--- src/rtl/cpu_types_pkg.sv ---
// cpu_types_pkg: shared types for the pipelined core.
//   pipe_state_t : occupancy state of a pipe_skid_reg stage.
//   ex_mem_t     : example stage payload; callers cast it to and from the
//                  opaque in_data/out_data vector of pipe_skid_reg.
package cpu_types_pkg;

  typedef enum logic [1:0] {
    PS_EMPTY = 2'd0,  // no entries held
    PS_ONE   = 2'd1,  // head entry only
    PS_FULL  = 2'd2   // head and skid entries
  } pipe_state_t;

  typedef struct packed {
    logic [31:0] alu_result;
    logic [31:0] store_data;
    logic [4:0]  rd;
    logic        mem_read;
    logic        mem_write;
    logic        reg_write;
    logic        halt;
  } ex_mem_t;

endpackage

--- src/rtl/pipe_skid_reg_if.sv ---
// pipe_skid_reg_if: groups the handshake, payload and monitor signals of one
// pipe_skid_reg stage.
//   slave  : the stage itself (accepts in_*, produces out_*).
//   master : the environment around the stage (upstream, downstream, control).
// Handshake: a beat moves on a rising edge exactly when valid && ready are
// both high in that cycle; valid never waits on ready, and in_ready is driven
// from registers only, so it never depends combinationally on in_valid,
// out_ready or flush.
interface pipe_skid_reg_if
  import cpu_types_pkg::*;
#(
  parameter int DATA_W = 128,
  parameter int CNT_W  = 16
);
  logic              in_valid;
  logic              in_ready;
  logic [DATA_W-1:0] in_data;
  logic              in_halt;
  logic              out_valid;
  logic              out_ready;
  logic [DATA_W-1:0] out_data;
  logic              out_halt;
  logic              flush;
  logic [1:0]        occupancy;
  logic [CNT_W-1:0]  stall_cnt;
  pipe_state_t       state_dbg;

  modport slave (
    input  in_valid, in_data, in_halt, out_ready, flush,
    output in_ready, out_valid, out_data, out_halt, occupancy, stall_cnt,
           state_dbg
  );

  modport master (
    output in_valid, in_data, in_halt, out_ready, flush,
    input  in_ready, out_valid, out_data, out_halt, occupancy, stall_cnt,
           state_dbg
  );
endinterface

--- src/rtl/sat_counter.sv ---
// sat_counter: W-bit up counter that stops at all-ones instead of wrapping.
//   CLK   : clock, rising edge.
//   nRST  : asynchronous active-low reset, clears the count.
//   inc   : add one this cycle (ignored once saturated).
//   count : current value.
module sat_counter #(
  parameter int W = 16
) (
  input  logic         CLK,
  input  logic         nRST,
  input  logic         inc,
  output logic [W-1:0] count
);
  logic [W-1:0] count_q;
  logic [W-1:0] count_d;

  always_comb begin
    count_d = count_q;
    if (inc && (count_q != {W{1'b1}})) begin
      count_d = count_q + 1'b1;
    end
  end

  always_ff @(posedge CLK or negedge nRST) begin
    if (!nRST) begin
      count_q <= '0;
    end else begin
      count_q <= count_d;
    end
  end

  assign count = count_q;
endmodule

--- src/rtl/pipe_skid_reg.sv ---
// pipe_skid_reg: pipeline stage register with ready/valid handshake and a
// one-entry skid buffer. The payload is opaque, so one block serves every
// stage boundary of the core.
//   CLK  : core clock, rising edge.
//   nRST : asynchronous active-low reset, discards all entries.
//   bus  : pipe_skid_reg_if.slave
//          in_valid/in_ready/in_data/in_halt    upstream beat
//          out_valid/out_ready/out_data/out_halt head entry to downstream
//          flush      synchronous squash of all entries (wins over push/pop)
//          occupancy  entries held, 0..2 (same encoding as the state)
//          stall_cnt  saturating count of out_valid && !out_ready cycles
//          state_dbg  raw FSM state
module pipe_skid_reg
  import cpu_types_pkg::*;
#(
  parameter int                DATA_W    = 128,
  parameter int                CNT_W     = 16,
  parameter logic [DATA_W-1:0] RESET_VAL = '0
) (
  input logic             CLK,
  input logic             nRST,
  pipe_skid_reg_if.slave  bus
);
  pipe_state_t       state_q,     state_d;
  logic [DATA_W-1:0] head_data_q, head_data_d;
  logic              head_halt_q, head_halt_d;
  logic [DATA_W-1:0] skid_data_q, skid_data_d;
  logic              skid_halt_q, skid_halt_d;
  logic              halt_seen_q, halt_seen_d;

  logic              in_ready;
  logic              out_valid;
  logic              push;
  logic              pop;
  logic              stall_inc;
  logic [CNT_W-1:0]  stall_count;

  // Ready comes purely from registers; the skid entry absorbs the beat that
  // upstream issues in the cycle before it sees in_ready fall.
  assign in_ready  = (state_q != PS_FULL) && !halt_seen_q;
  assign out_valid = (state_q != PS_EMPTY);
  assign push      = bus.in_valid && in_ready;
  assign pop       = out_valid && bus.out_ready;

  always_comb begin
    state_d     = state_q;
    head_data_d = head_data_q;
    head_halt_d = head_halt_q;
    skid_data_d = skid_data_q;
    skid_halt_d = skid_halt_q;
    halt_seen_d = halt_seen_q;

    if (bus.flush) begin
      // Any beat offered now is dropped; a pop now still counts as taken.
      state_d     = PS_EMPTY;
      head_data_d = RESET_VAL;
      head_halt_d = 1'b0;
      skid_halt_d = 1'b0;
      halt_seen_d = 1'b0;
    end else begin
      if (push && bus.in_halt) begin
        halt_seen_d = 1'b1;
      end
      case (state_q)
        PS_EMPTY: begin
          if (push) begin
            head_data_d = bus.in_data;
            head_halt_d = bus.in_halt;
            state_d     = PS_ONE;
          end
        end
        PS_ONE: begin
          if (push && !pop) begin
            skid_data_d = bus.in_data;
            skid_halt_d = bus.in_halt;
            state_d     = PS_FULL;
          end else if (push && pop) begin
            head_data_d = bus.in_data;
            head_halt_d = bus.in_halt;
          end else if (pop) begin
            state_d = PS_EMPTY;
          end
        end
        PS_FULL: begin
          // in_ready is low here, so only a pop can happen.
          if (pop) begin
            head_data_d = skid_data_q;
            head_halt_d = skid_halt_q;
            state_d     = PS_ONE;
          end
        end
        default: begin
          state_d = PS_EMPTY;
        end
      endcase
    end
  end

  always_ff @(posedge CLK or negedge nRST) begin
    if (!nRST) begin
      state_q     <= PS_EMPTY;
      head_data_q <= RESET_VAL;
      head_halt_q <= 1'b0;
      skid_data_q <= '0;
      skid_halt_q <= 1'b0;
      halt_seen_q <= 1'b0;
    end else begin
      state_q     <= state_d;
      head_data_q <= head_data_d;
      head_halt_q <= head_halt_d;
      skid_data_q <= skid_data_d;
      skid_halt_q <= skid_halt_d;
      halt_seen_q <= halt_seen_d;
    end
  end

  // A flush cycle is not a stall: the head is being discarded, not held.
  assign stall_inc = out_valid && !bus.out_ready && !bus.flush;

  sat_counter #(.W(CNT_W)) u_stall_cnt (
    .CLK   (CLK),
    .nRST  (nRST),
    .inc   (stall_inc),
    .count (stall_count)
  );

  assign bus.in_ready  = in_ready;
  assign bus.out_valid = out_valid;
  assign bus.out_data  = head_data_q;
  assign bus.out_halt  = head_halt_q && out_valid;
  assign bus.occupancy = state_q;
  assign bus.stall_cnt = stall_count;
  assign bus.state_dbg = state_q;
endmodule
--- src/flat_wrapper.sv ---
// flat-port wrapper written by rule: the top's interface ports become plain ports
module pipe_skid_reg_flat import cpu_types_pkg::*;
#(
  parameter int                DATA_W    = 128,
  parameter int                CNT_W     = 16,
  parameter logic [DATA_W-1:0] RESET_VAL = '0
)
  (CLK, nRST, bus_in_valid, bus_in_data, bus_in_halt, bus_out_ready, bus_flush, bus_in_ready, bus_out_valid, bus_out_data, bus_out_halt, bus_occupancy, bus_stall_cnt, bus_state_dbg);
  pipe_skid_reg_if #(.DATA_W(DATA_W), .CNT_W(CNT_W)) bus_i ();
  input logic CLK;
  input logic nRST;
  input wire logic [$bits(bus_i.in_valid)-1:0] bus_in_valid;
  input wire logic [$bits(bus_i.in_data)-1:0] bus_in_data;
  input wire logic [$bits(bus_i.in_halt)-1:0] bus_in_halt;
  input wire logic [$bits(bus_i.out_ready)-1:0] bus_out_ready;
  input wire logic [$bits(bus_i.flush)-1:0] bus_flush;
  output wire logic [$bits(bus_i.in_ready)-1:0] bus_in_ready;
  output wire logic [$bits(bus_i.out_valid)-1:0] bus_out_valid;
  output wire logic [$bits(bus_i.out_data)-1:0] bus_out_data;
  output wire logic [$bits(bus_i.out_halt)-1:0] bus_out_halt;
  output wire logic [$bits(bus_i.occupancy)-1:0] bus_occupancy;
  output wire logic [$bits(bus_i.stall_cnt)-1:0] bus_stall_cnt;
  output wire logic [$bits(bus_i.state_dbg)-1:0] bus_state_dbg;
  assign bus_i.in_valid = bus_in_valid;
  assign bus_i.in_data = bus_in_data;
  assign bus_i.in_halt = bus_in_halt;
  assign bus_i.out_ready = bus_out_ready;
  assign bus_i.flush = bus_flush;
  assign bus_in_ready = bus_i.in_ready;
  assign bus_out_valid = bus_i.out_valid;
  assign bus_out_data = bus_i.out_data;
  assign bus_out_halt = bus_i.out_halt;
  assign bus_occupancy = bus_i.occupancy;
  assign bus_stall_cnt = bus_i.stall_cnt;
  assign bus_state_dbg = bus_i.state_dbg;
  pipe_skid_reg #(.DATA_W(DATA_W), .CNT_W(CNT_W), .RESET_VAL(RESET_VAL)) u_core (.CLK(CLK), .nRST(nRST), .bus(bus_i));
endmodule
--- config.mk ---
export PLATFORM = ihp-sg13g2
export DESIGN_NAME = pipe_skid_reg_flat
export DESIGN_NICKNAME = d
export VERILOG_FILES = /design/src/rtl/cpu_types_pkg.sv /design/src/rtl/pipe_skid_reg_if.sv /design/src/rtl/sat_counter.sv /design/src/rtl/pipe_skid_reg.sv /design/src/flat_wrapper.sv
export SDC_FILE = /design/constraint.sdc
export NUM_CORES = 1
export LEC_CHECK = 0
export BUFFER_PORTS_ARGS = -buffer_cell sg13g2_buf_4
export CORE_ASPECT_RATIO = 0.8
export CORE_UTILIZATION = 43
export DETAILED_ROUTE_END_ITERATION = 6
export GPL_TIMING_DRIVEN = 1
export PLACE_DENSITY = 0.65
export REMOVE_ABC_BUFFERS = 1
export SETUP_SLACK_MARGIN = 0.15
export SLEW_MARGIN = 15
export SYNTH_ARGS = -nofsm -noshare
export SYNTH_HDL_FRONTEND = slang
export SYNTH_SLANG_ARGS = --single-unit
--- constraint.sdc ---
create_clock -name CLK -period 1.63 [get_ports CLK]
set_input_delay 0.2445 -clock CLK [delete_from_list [all_inputs] [get_ports CLK]]
set_output_delay 0.2445 -clock CLK [all_outputs]
set_load 0.01 [all_outputs]
-- Word-level counts from Yosys, hierarchy flattened
Index checks and enable logic that the tools add are counted.
Widths: inputs -> output; s select.
- word-level logic and storage cells: 67
- output and inout port bits: 151
- register bits after elaboration: 277
- $add $sub $neg: 1
- eq/ne operators: 10
- bitwise gates (word level): 1
- multiplexer cells: 24
- reductions and logical operators: 24
- operators by type and width (kind ; number):
    $mux 128 ; 5
    $pmux 128 s3 ; 1
    $add 16x1->16 const B ; 1
    $ne 16x16->1 const B ; 1
    $mux 2 ; 6
    $logic_and 1x1->1 ; 10
    $mux 1 ; 10
    $ne 3x2->1 const B ; 3
    $reduce_bool 2->1 ; 4
    $pmux 2 s3 ; 1
    $reduce_and 5->1 ; 1
    $logic_not 1->1 ; 4
    $ne 4x2->1 const B ; 1
    $ne 4x3->1 const B ; 1
    $reduce_and 4->1 ; 1
    $reduce_bool 4->1 ; 1
    $ne 3x3->1 const B ; 1
    $pmux 1 s3 ; 1
    $reduce_and 3->1 ; 1
    $eq 2x1->1 const B ; 1
    $eq 2x2->1 const B ; 1
    $logic_not 2->1 ; 1
    $ne 2x2->1 const B ; 1
    $reduce_and 2->1 ; 1
    $not 1->1 ; 1

-- Depth between registers and ports, before layout
Gate-level depths: netlist of run 1.
- depth after elaboration: 8
- mapped depth: 8
- gate-level depth less buffers: 5

-- Cells and area by module
From an unflattened synthesis of run 1, not the netlist that was laid out.
- cells, all modules: 1081
- area, all modules: 23509.1 µm²
- modules (own cells, without submodules) (module ; area each (µm²) ; times used ; seq. area each (µm²) ; cells an instance):
    pipe_skid_reg ; 22188.3 ; 1 ; 12786.1 ; 1013
    sat_counter ; 1320.8 ; 1 ; 783.8 ; 68

-- Least setup slack after synthesis of run 1
Ideal clock, no wire load.
- path type: input to register
- start point: input bus_out_ready
- end point: register u_core.skid_data_q[0]
- stages: 7
- slack: 0.427 ns
- arrival time: 1.082 ns
- path buffers: 4
- cells stage by stage: buf_2 > nor4_2 > nor2b_1 > buf_4 > buf_16 > buf_16 > mux2_1
- word-level cells in the longest chain between the ends: 4
- RTL lines (what ; line ; RTL):
    start, declared ; flat_wrapper.sv:15 ; input wire logic [$bits(bus_i.out_ready)-1:0] bus_out_ready;
    $logic_and 1x1->1 ; pipe_skid_reg.sv:43 ; assign pop = out_valid && bus.out_ready;
    $logic_not 1->1 ; pipe_skid_reg.sv:73 ; if (push && !pop) begin
    $logic_and 1x1->1 ; pipe_skid_reg.sv:73 ;
    $reduce_and 3->1 (no source line) ; n/a ;
    end signal, assigned ; pipe_skid_reg.sv:111 ; skid_data_q <= skid_data_d;
    end, declared ; pipe_skid_reg.sv:27 ; logic [DATA_W-1:0] skid_data_q, skid_data_d;
No other way between the ends.
A chain may end at the register's enable or synchronous reset.

-- Worst setup path after layout of run 1
- start point: register u_core.halt_seen_q
- end point: register u_core.skid_data_q[5]
- word-level cells in the longest chain between the ends: 5
- RTL lines (what ; line ; RTL):
    start, declared ; pipe_skid_reg.sv:29 ; logic halt_seen_q, halt_seen_d;
    start signal, assigned ; pipe_skid_reg.sv:113 ; halt_seen_q <= halt_seen_d;
    $logic_not 1->1 ; pipe_skid_reg.sv:40 ; assign in_ready = (state_q != PS_FULL) && !halt_seen_q;
    $logic_and 1x1->1 ; pipe_skid_reg.sv:40 ;
    $logic_and 1x1->1 ; pipe_skid_reg.sv:42 ; assign push = bus.in_valid && in_ready;
    $logic_and 1x1->1 ; pipe_skid_reg.sv:73 ;
    $reduce_and 3->1 (no source line) ; n/a ;
No other way between the ends.

==> results of run 1 <==
==> cell families (layout without fill, tap and decap cells) <==
group	after synthesis	in the layout	share of synthesized area
AOI/OAI and AO/OA	149	149	0.0583
xor gates and xnor gates	6	6	0.00373
buffers and inverters	91	542	0.0548
DFF	277	277	0.581
muxes	259	259	0.201
and+or+nand+nor	309	309	0.101
==> power by group through the flow <==
stage               registers, mW  logic, mW  clock network, mW
global route                 11.6       2.38               6.32
detailed placement           11.5       2.19                  0
CTS                          11.5       2.20               6.07
finish                       11.5       2.19               6.02
global placement             11.5       2.14                  0
floorplan                    11.5       1.20                  0
==> repair_timing <==
item | CTS | global route
pin swaps | 1 | 4
setup buffers | 0 | 8
gates resized for setup | 11 | 7
setup endpoints to repair | 97 | 76
==> final timing paths <==
check / slack (ps) / end / cells after the start / startpoint
min in group asynchronous: 250 / u_core.skid_data_q[21]$_DFFE_PN0P_ / 2 / nRST
hold reg to reg: 300 / u_core.u_stall_cnt.count[10]$_DFFE_PN0P_ / 1 / u_core.u_stall_cnt.count[10]$_DFFE_PN0P_
max in group asynchronous: 900 / u_core.skid_data_q[40]$_DFFE_PN0P_ / 4 / nRST
hold / removal: 130 / u_core.skid_halt_q$_DFFE_PN0P_ / 3 / bus_in_halt
setup / recovery: 220 / u_core.skid_data_q[5]$_DFFE_PN0P_ / 7 / u_core.halt_seen_q$_DFFE_PN0P_
setup reg to reg: 220 / u_core.skid_data_q[5]$_DFFE_PN0P_ / 7 / u_core.halt_seen_q$_DFFE_PN0P_
==> worst reg2reg max path, delay by kind of cell (launching register included) <==
family,cells,stage delay (ps)
muxes,1,200
DFF,1,180
buffers and inverters,3,400
and+or+nand+nor,3,500
==> routing by layer <==
layer   vias to the layer above  GRT usage  wire, um
Metal1                     4844          -         -
Metal2                     4271      0.189     23300
Metal3                       87      0.164     24900
Metal4                        4   0.000789       427
Metal5                        -          0         9
==> area by class of cell <==
| cell class | instances | area, um2 | area share |
|---|---|---|---|
| Multi-Input combinational cell | 723 | 8540 | 0.283 |
| Sequential cell | 277 | 13600 | 0.450 |
| Timing Repair Buffer | 482 | 5930 | 0.197 |
| Inverter | 10 | 54.4 | 0.00181 |
| Clock buffer | 50 | 2050 | 0.0680 |
==> metrics by stage <==
step / util / hold slack (ps) / total power, mW / instances / setup WS [ps]
final: 0.568 / 130 / 19.7 / 1542 / 224
after global placement: 0.526 / 287 / 13.7 / 1482 / 131
after detailed placement: 0.526 / 297 / 13.7 / 1485 / -369
after global routing: 0.568 / 91.4 / 20.3 / 1542 / 157
after floorplan: - / 272 / 12.7 / 1010 / -3500
after CTS: 0.566 / 105 / 19.8 / 1534 / 156
==> registers in the layout, indices dropped and copies added, names as in the netlist <==
name,flops
u_core.halt_seen_q,1
u_core.bus.occupancy,2
u_core.skid_data_q,128
u_core.bus.out_data,128
u_core.head_halt_q,1
u_core.u_stall_cnt.count,16
u_core.skid_halt_q,1
==> cells in the final DEF, fill, tap and decap left out <==
cell	instances
buf_2	39
and2_1	5
buf_1	137
a21oi_2	1
nand4_1	5
nand3_1	7
a21o_1	1
nor4_2	3
nor4_1	2
buf_8	26
nand2b_2	1
nand2b_1	3
nand2_1	264
mux2_1	259
o21ai_1	4
a22oi_1	1
nor3_1	1
nor2_1	10
xnor2_1	3
nor3_2	1
dfrbpq_1	276
xor2_1	3
buf_16	40
nor2b_1	1
and3_1	1
nand3b_1	1
nor2b_2	3
dfrbpq_2	1
inv_1	10
buf_4	290
or2_1	1
a21oi_1	142
==> metrics.md, run 1 <==
| Metric | Value |
|---|---|
| IO Port Bufs | 284 |
| Syn avg cell area | 21.4 um2 |
| Pin count of the biggest net entering global routing | 9 |
| Status | completed |
| DRC | 0 |
| Worst-path cell chain | nand2b_2 -> nor4_2 -> nor2b_2 -> buf_8 -> buf_2 -> buf_1 -> mux2_1 |
| Most numerous cell in the Yosys netlist | dfrbpq_1 |
| Total clock buffers created by CTS | 44 |
| Hold buffers post-CTS | 0 |
| Root buffer cell | buf_8 |
| Initial DRC Count | 389 |
| Number of global-route vias before repair | 10400 |
| Fmax | 0.711 GHz |
| Fin crit share | 0.862 |
| Top post-synthesis cells by count | dfrbpq_1 (277), nand2_1 (264), mux2_1 (259) |
| Row count | 54 |
| WP data required | 1810 ps |
| Int Power | 16.4 mW |
| Seq/Total Area, Yosys | 0.581 |
| Crit Path Max Fanout | 8 |
| Worst path bufs/invs | 3 |
| Maxcap violations | 0 |
| Synth warn | 1 |
| Final Hold Vio Count | 0 |
| Clock share of power | 0.306 |
| DRT Pass-1 Iters | 4 |
| Worst Skew | 8.16 ps |
| Clock Latency Late Sink | 300 ps |
| Vias per cell | 5.97 |
| Slew Limit Fails | 0 |
| VDD IR max | 9.31 mV |
| Setup TNS | 0 ps |
| Final wirelength | 48600 um |
| Yosys top cell area share | 0.581 |
| Synth top area cells | dfrbpq_1 (58%), mux2_1 (20%), nand2_1 (8.2%) |
| Initial antenna violation count | 0 |
| Worst-path clk slew | 30 ps |
| Fillers | 2690 |
| Gate Count Post-Synth | 1091 |
| Net Sw Frac | 0.169 |
| Period minus WS final | 1410 ps |
| Relative slew slack | 0.879 |
| Crit path arrival time | 1590 ps |
| Die Width | 296 um |
| CP startpoint kind | flop |
| H-tree depth | 3 |
| Main synth FF type | dfrbpq_1 |
| Grt ovf | 0 |
| Share of cells above drive strength 1 | 0.263 |
| Initial core utilization | 0.440 |
| Design area | 30100 um2 |
| Leak Pwr | 1700 nW |
| Synth unique cells | 30 |
| Die ar. | 72000 um2 |
| Class of the worst hold path | in -> reg |
| Antenna cells | 0 |
| Detail Placement HPWL | 38900 um |
| Gate power share | 0.111 |
| Final setup viols | 0 |
| Reg power frac | 0.583 |
| CTS Buffer Depth | 3 |
| Sw power | 3.33 mW |
| Critical path's slowest cell | mux2_1 |
| RSZ-0062 raised after global routing | false |
| Critical path class | reg -> reg |
| First-pass GRT wire length | 74400 um |
| PwrDens | 653 nW/um2 |
| Vias | 9206 |
| Boundary Pins | 285 |
| Die Span Y | 244 um |
| Crit path largest cell delay | 200 ps |
| Leading area contributor after synthesis | dfrbpq_1 |
| CP top delay family | simple AND/OR/NAND/NOR gates |
| WL per Instance | 31.5 um |
| GRT Util Overall | 0.0879 |
| Nets | 1672 |
| Max-fanout violation count | 0 |
| Tapcells | 0 |
| Post-Syn Area | 23400 um2 |
| Worst Tran Pin Value | 303 ps |
| Core Footprint | 53100 um2 |
| Gpl congestion | 0.564 |
| Number of antenna-violating nets in the routed design | 0 |
| Worst Setup End Kind | flop |
| FF+latch count, synth | 277 |
| Clock Sinks | 277 |
| Synthesis-to-finish area growth | 29.0% |
| CTS tree | done |
| Dpl cell area | 28000 um2 |
No activity file was read; power rests on OpenSTA's default activity.
==> run 2, diff against run 1 <==
==> constraint.sdc (replaced) <==
create_clock -name CLK -period 1.63 [get_ports CLK]
set_input_delay 0.2445 -clock CLK [delete_from_list [all_inputs] [get_ports CLK]]
set_output_delay 0.2445 -clock CLK [all_outputs]
set_load 0.1 [all_outputs]
==> metrics.md, run 2 (synthesis results as in run 1) <==
| Metric | Value |
|---|---|
| Crit path top cell by count | buf_2 |
| Max-fanout violation count | 0 (unchanged) |
| Tapcells | 0 (unchanged) |
| Critical path class | reg -> reg (unchanged) |
| WL per Instance | 31.6 um (was 31.5 um) |
| Final wirelength | 48700 um (was 48600 um) |
| Fmax | 0.716 GHz (was 0.711 GHz) |
| H-tree depth | 3 (unchanged) |
| VDD IR max | 8.90 mV (was 9.31 mV) |
| Commonest cells after routing, fill and taps aside | buf_4 (290), dfrbpq_1 (276), nand2_1 (264) (unchanged) |
| Gpl congestion | 0.564 (unchanged) |
| Nets | 1670 (was 1672) |
| Reg2reg path depth | 8 (was 7) |
| Maxcap violations | 0 (unchanged) |
| Commonest non-fill, non-tap cell in the layout | buf_4 (unchanged) |
| Synthesis-to-finish area growth | 29.0% (about the same) |
| First-pass GRT wire length | 74000 um (was 74400 um) |
| Clock Latency Late Sink | 310 ps (was 300 ps) |
| Root buffer cell | buf_8 (unchanged) |
| Pin count of the biggest net entering global routing | 9 (unchanged) |
| Critical path's slowest cell | dfrbpq_2 (was mux2_1) |
| Class of the worst hold path | in -> reg (unchanged) |
| CTS tree | done (unchanged) |
| Initial DRC Count | 380 (was 389) |
| Die Width | 296 um (unchanged) |
| Worst Tran Pin Value | 287 ps (was 303 ps) |
| Setup TNS | 0 ps (unchanged) |
| Worst Setup End Kind | flop (unchanged) |
| PwrDens | 697 nW/um2 (was 653 nW/um2) |
| Worst path bufs/invs | 4 (was 3) |
| Total clock buffers created by CTS | 44 (unchanged) |
| FF-to-FF Start | u_core.bus.occupancy[0]$_DFFE_PN0P_ (was u_core.halt_seen_q$_DFFE_PN0P_) |
| Crit path largest cell delay | 210 ps (was 200 ps) |
| Initial antenna violation count | 0 (unchanged) |
| Row count | 54 (unchanged) |
| Core Footprint | 53100 um2 (unchanged) |
| Reg-to-reg endpoint | u_core.bus.out_data[118]$_DFFE_PN0P_ (was u_core.skid_data_q[5]$_DFFE_PN0P_) |
| Clock Sinks | 277 (unchanged) |
| Number of global-route vias before repair | 10200 (was 10400) |
| RSZ-0062 raised after global routing | true (was false) |
| IO Port Bufs | 284 (unchanged) |
| Relative slew slack | 0.886 (was 0.879) |
| Grt ovf | 0 (unchanged) |
| CTS Buffer Depth | 3 (unchanged) |
| Initial core utilization | 0.440 (unchanged) |
| Setup WS post-layout | 234 ps (was 224 ps) |
| DRC | 0 (unchanged) |
| Period minus WS final | 1400 ps (was 1410 ps) |
| Worst Skew | 9.37 ps (was 8.16 ps) |
| Boundary Pins | 285 (unchanged) |
| Fin crit share | 0.857 (was 0.862) |
| Crit Path Max Fanout | 8 (unchanged) |
| Reg2Reg Setup Slack | 230 ps (was 220 ps) |
| Detail Placement HPWL | 39000 um (was 38900 um) |
| DRT Pass-1 Iters | 4 (unchanged) |
| Status | completed (unchanged) |
| Worst Hold Path EP | u_core.skid_halt_q$_DFFE_PN0P_ (unchanged) |
| Vias | 9141 (was 9206) |
| Worst-path clk slew | 30 ps (about the same) |
| Vias per cell | 5.94 (was 5.97) |
| Dpl cell area | 28000 um2 (unchanged) |
| Place WS | -334 ps (was -369 ps) |
| Worst-path cell chain | buf_2 -> nor2b_2 -> o21ai_1 -> a21oi_2 -> buf_4 -> buf_2 -> buf_2 -> mux2_1 (was nand2b_2 -> nor4_2 -> nor2b_2 -> buf_8 -> buf_2 -> buf_1 -> mux2_1) |
| Final setup viols | 0 (unchanged) |
| Design area | 30100 um2 (about the same) |
| Share of cells above drive strength 1 | 0.264 (was 0.263) |
| Leak Pwr | 1690 nW (was 1700 nW) |
| GRT Util Overall | 0.0876 (was 0.0879) |
| Antenna cells | 0 (unchanged) |
| Crit path arrival time | 1580 ps (was 1590 ps) |
| Worst Hold Launch | bus_in_halt (unchanged) |
| Layout Utilization | 0.568 (about the same) |
| Die Span Y | 244 um (unchanged) |
| Hold Slack | 130 ps (about the same) |
| Number of antenna-violating nets in the routed design | 0 (unchanged) |
| Die ar. | 72000 um2 (unchanged) |
| Slew Limit Fails | 0 (unchanged) |
| Final Hold Vio Count | 0 (unchanged) |
| WP data required | 1810 ps (about the same) |
| CP top delay family | buffers and inverters (was simple AND/OR/NAND/NOR gates) |
| CP startpoint kind | flop (unchanged) |
| Hold path depth | 3 (unchanged) |
[run 2: changes by cell type in the layout (fill, tap and decap cells not counted)]
| cell | change |
|---|---|
| buf_1 | -3 |
| buf_2 | +1 |
| nor2_1 | -1 |
| nor2_2 | +1 |
[run 2: power breakdown]
part           switching, mW  internal [mW]
Sequential             0.499           11.0
Combinational           2.09           1.40
Clock                   2.04           4.00
Total                   4.62           16.4
[run 2: how the worst max path moves through the flow]
stage,from,end,slack [ps],depth (start not counted)
after global placement,bus_in_valid,u_core.skid_data_q[96]$_DFFE_PN0P_,130,8
final,u_core.bus.occupancy[0]$_DFFE_PN0P_,u_core.bus.out_data[118]$_DFFE_PN0P_,230,8
after detailed placement,u_core.bus.occupancy[0]$_DFFE_PN0P_,u_core.bus.out_data[0]$_DFFE_PN0P_,-330,9
after floorplan,u_core.bus.occupancy[0]$_DFFE_PN0P_,u_core.skid_data_q[0]$_DFFE_PN0P_,-4120,4
after CTS,u_core.bus.occupancy[0]$_DFFE_PN0P_,bus_in_ready,160,6
after global routing,u_core.bus.occupancy[0]$_DFFE_PN0P_,u_core.bus.out_data[68]$_DFFE_PN0P_,150,8
[run 2: final cells by class]
| type | count | area [um2] |
|---|---|---|
| Clock buffer | 50 | 2050 |
| Fill cell | 2697 | 23000 |
| Inverter | 10 | 54.4 |
| Multi-Input combinational cell | 723 | 8540 |
| Sequential cell | 277 | 13600 |
| Timing Repair Buffer | 480 | 5920 |
[run 2: metal layers]
layer   wire length (um)  vias to the layer above  GRT usage
Metal1                 -                     4840          -
Metal2             23400                     4211      0.192
Metal3             24800                       88      0.161
Metal4               441                        2   0.000364
Metal5                 7                        -          0
[run 2: per-stage QoR]
step / instances / power (mW)
6_report: 1540 / 21.0
2_1_floorplan: 1010 / 13.9
3_3_place_gp: 1482 / 15.0
4_1_cts: 1534 / 21.1
5_1_grt: 1540 / 21.6
3_5_place_dp: 1485 / 15.0
[run 2: worst min-delay path, cell delays in order]
cell,delay [ps]
buf_4,70
nand2_1,30
a21oi_1,50
[run 2: timing repair]
| item | CTS | global route |
|---|---|---|
| gates resized for setup | 14 | 9 |
| hold endpoints to repair | 0 | 0 |
| hold buffers | 0 | 0 |
| endpoints found under the setup margin | 91 | 30 |
| setup buffers | 0 | 6 |
| pin swaps | 1 | 2 |
==> run 3, diff against run 2 <==
- clock period: 1.63 -> 1.66 ns (I/O delays scaled with it)
==> metrics.md, run 3 (synthesis results as in run 1) <==
| Metric | Value |
|---|---|
| Worst Skew | 8.43 ps (was 9.37 ps) |
| Fin crit share | 0.858 (was 0.857) |
| Reg2Reg Setup Slack | 230 ps (about the same) |
| Period minus WS final | 1430 ps (was 1400 ps) |
| Initial DRC Count | 408 (was 380) |
| Fmax | 0.702 GHz (was 0.716 GHz) |
| Total clock buffers created by CTS | 44 (unchanged) |
| Sw power | 4.50 mW (was 4.62 mW) |
| Initial core utilization | 0.440 (unchanged) |
| Commonest cells after routing, fill and taps aside | buf_4 (300), dfrbpq_1 (275), nand2_1 (264) (was buf_4 (290), dfrbpq_1 (276), nand2_1 (264)) |
| H-tree depth | 3 (unchanged) |
| Crit path arrival time | 1610 ps (was 1580 ps) |
| Hold buffers post-CTS | 0 (unchanged) |
| WL per Instance | 31.4 um (was 31.6 um) |
| Clock Sinks | 277 (unchanged) |
| GRT Util Overall | 0.0886 (was 0.0876) |
| Metal2 wire length | 23800 um (was 23400 um) |
| DRT Pass-1 Iters | 4 (unchanged) |
| WP data required | 1850 ps (was 1810 ps) |
| PwrDens | 684 nW/um2 (was 697 nW/um2) |
| Max-fanout violation count | 0 (unchanged) |
| CTS Buffer Depth | 3 (unchanged) |
| Wire length on Metal4 | 166 um (was 441 um) |
| Class of the worst hold path | in -> reg (unchanged) |
| Multi-input logic area | 8520 um2 (was 8540 um2) |
| Number of global-route vias before repair | 10300 (was 10200) |
| Hold Slack | 133 ps (was 130 ps) |
| Synthesis-to-finish area growth | 28.7% (was 29.0%) |
| Final setup viols | 0 (unchanged) |
| Vias per cell | 5.93 (was 5.94) |
| Detail Placement HPWL | 39000 um (about the same) |
| Row count | 54 (unchanged) |
| Metal3 wire len | 24300 um (was 24800 um) |
| Worst Tran Pin Value | 363 ps (was 287 ps) |
| Commonest non-fill, non-tap cell in the layout | buf_4 (unchanged) |
| IO Port Bufs | 284 (unchanged) |
| Net Sw Frac | 0.219 (was 0.220) |
| Maxcap violations | 0 (unchanged) |
| DRC | 0 (unchanged) |
| Grt ovf | 0 (unchanged) |
| RSZ-0062 raised after global routing | false (was true) |
| Nets | 1666 (was 1670) |
| Gate power share | 0.166 (about the same) |
| Die Span Y | 244 um (unchanged) |
| Share of cells above drive strength 1 | 0.255 (was 0.264) |
| Gpl congestion | 0.562 (was 0.564) |
| Die Width | 296 um (unchanged) |
| Crit Path Max Fanout | 8 (unchanged) |
| Worst Setup End Kind | flop (unchanged) |
| CP startpoint kind | flop (unchanged) |
| Slew Limit Fails | 0 (unchanged) |
| Status | completed (unchanged) |
| Pin count of the biggest net entering global routing | 9 (unchanged) |
| VDD IR max | 11.5 mV (was 8.90 mV) |
| Number of antenna-violating nets in the routed design | 0 (unchanged) |
| Relative slew slack | 0.855 (was 0.886) |
| Final wirelength | 48300 um (was 48700 um) |
| Vias | 9101 (was 9141) |
| Boundary Pins | 285 (unchanged) |
| Clock share of power | 0.286 (was 0.287) |
| Tapcells | 0 (unchanged) |
| First-pass GRT wire length | 74800 um (was 74000 um) |
| Core Footprint | 53100 um2 (unchanged) |
| Fillers | 2685 (was 2697) |
| Root buffer cell | buf_8 (unchanged) |
| Storage cell area | 13600 um2 (about the same) |
| Highest metal used | Metal4 (was Metal5) |
| Int Power | 16.1 mW (was 16.4 mW) |
| Die ar. | 72000 um2 (unchanged) |
| Reg power frac | 0.548 (was 0.546) |
| Initial antenna violation count | 0 (unchanged) |
| Clock Latency Late Sink | 310 ps (about the same) |
| Critical path class | reg -> reg (unchanged) |
| Antenna cells | 0 (unchanged) |
| Power Total | 20.6 mW (was 21.0 mW) |
| Worst-path clk slew | 30 ps (about the same) |
| Leak Pwr | 1700 nW (was 1690 nW) |
| Final Hold Vio Count | 0 (unchanged) |
| CTS tree | done (unchanged) |
## run 3: cell count changes in the layout (fill, tap and decap cells not counted), moves of 3 or more
| cell | before | now |
|---|---|---|
| buf_2 | 40 | 20 |
| buf_4 | 290 | 300 |
| buf_1 | 134 | 143 |
| buf_8 | 26 | 23 |
## run 3: metal layers
layer	vias to the layer above	GRT usage
Metal5	-	0
Metal3	45	0.161
Metal2	4223	0.197
Metal1	4833	-
Metal4	0	0
## run 3: through the flow
stage	cells	cell area [um2]	utilization	setup TNS (ps)	setup slack, ps
detailed placement	1483	28000	0.527	0	112
CTS	1534	30000	0.566	0	164
global placement	1481	28000	0.526	0	142
finish	1536	30100	0.566	0	235
floorplan	1010	22100	-	-832400	-4090
global route	1536	30100	0.566	0	156
## run 3: cell type report
class | count | area share
clock buffer | 50 | 0.0682
inverter | 10 | 0.00181
multi-input combinational | 723 | 0.283
sequential | 277 | 0.451
timing repair buffer | 476 | 0.195
## run 3: final timing paths
check,start,end,depth (start not counted)
setup / recovery,u_core.halt_seen_q$_DFFE_PN0P_,u_core.skid_data_q[37]$_DFFE_PN0P_,7
hold / removal,bus_in_valid,u_core.halt_seen_q$_DFFE_PN0P_,3
setup reg to reg,u_core.halt_seen_q$_DFFE_PN0P_,u_core.skid_data_q[37]$_DFFE_PN0P_,7
hold reg to reg,u_core.u_stall_cnt.count[13]$_DFFE_PN0P_,u_core.u_stall_cnt.count[13]$_DFFE_PN0P_,1
max in group asynchronous,nRST,u_core.bus.out_data[59]$_DFFE_PN0P_,5
min in group asynchronous,nRST,u_core.bus.out_data[15]$_DFFE_PN0P_,2
## run 3: worst max-delay path: stages (launching register included)
cell and delay [ps]:
dfrbpq_1 180, nand2b_2 140, nor4_2 220, nor2b_2 170, buf_4 140, buf_4 130
buf_1 120, mux2_1 190
## run 3: what timing repair did
action                                  CTS  global route
resized for setup                         3             7
pin swaps                                 0             1
endpoints found under the setup margin   42            31
hold endpoints to repair                  0             0
setup buffers                             1             2
## run 3: power groups by stage
stage	clock (mW)	sequential (mW)	combinational, mW
global route	6.20	11.4	3.61
floorplan	0	12.5	1.20
finish	5.90	11.3	3.41
detailed placement	0	11.3	3.43
CTS	5.95	11.3	3.44
global placement	0	11.4	3.39
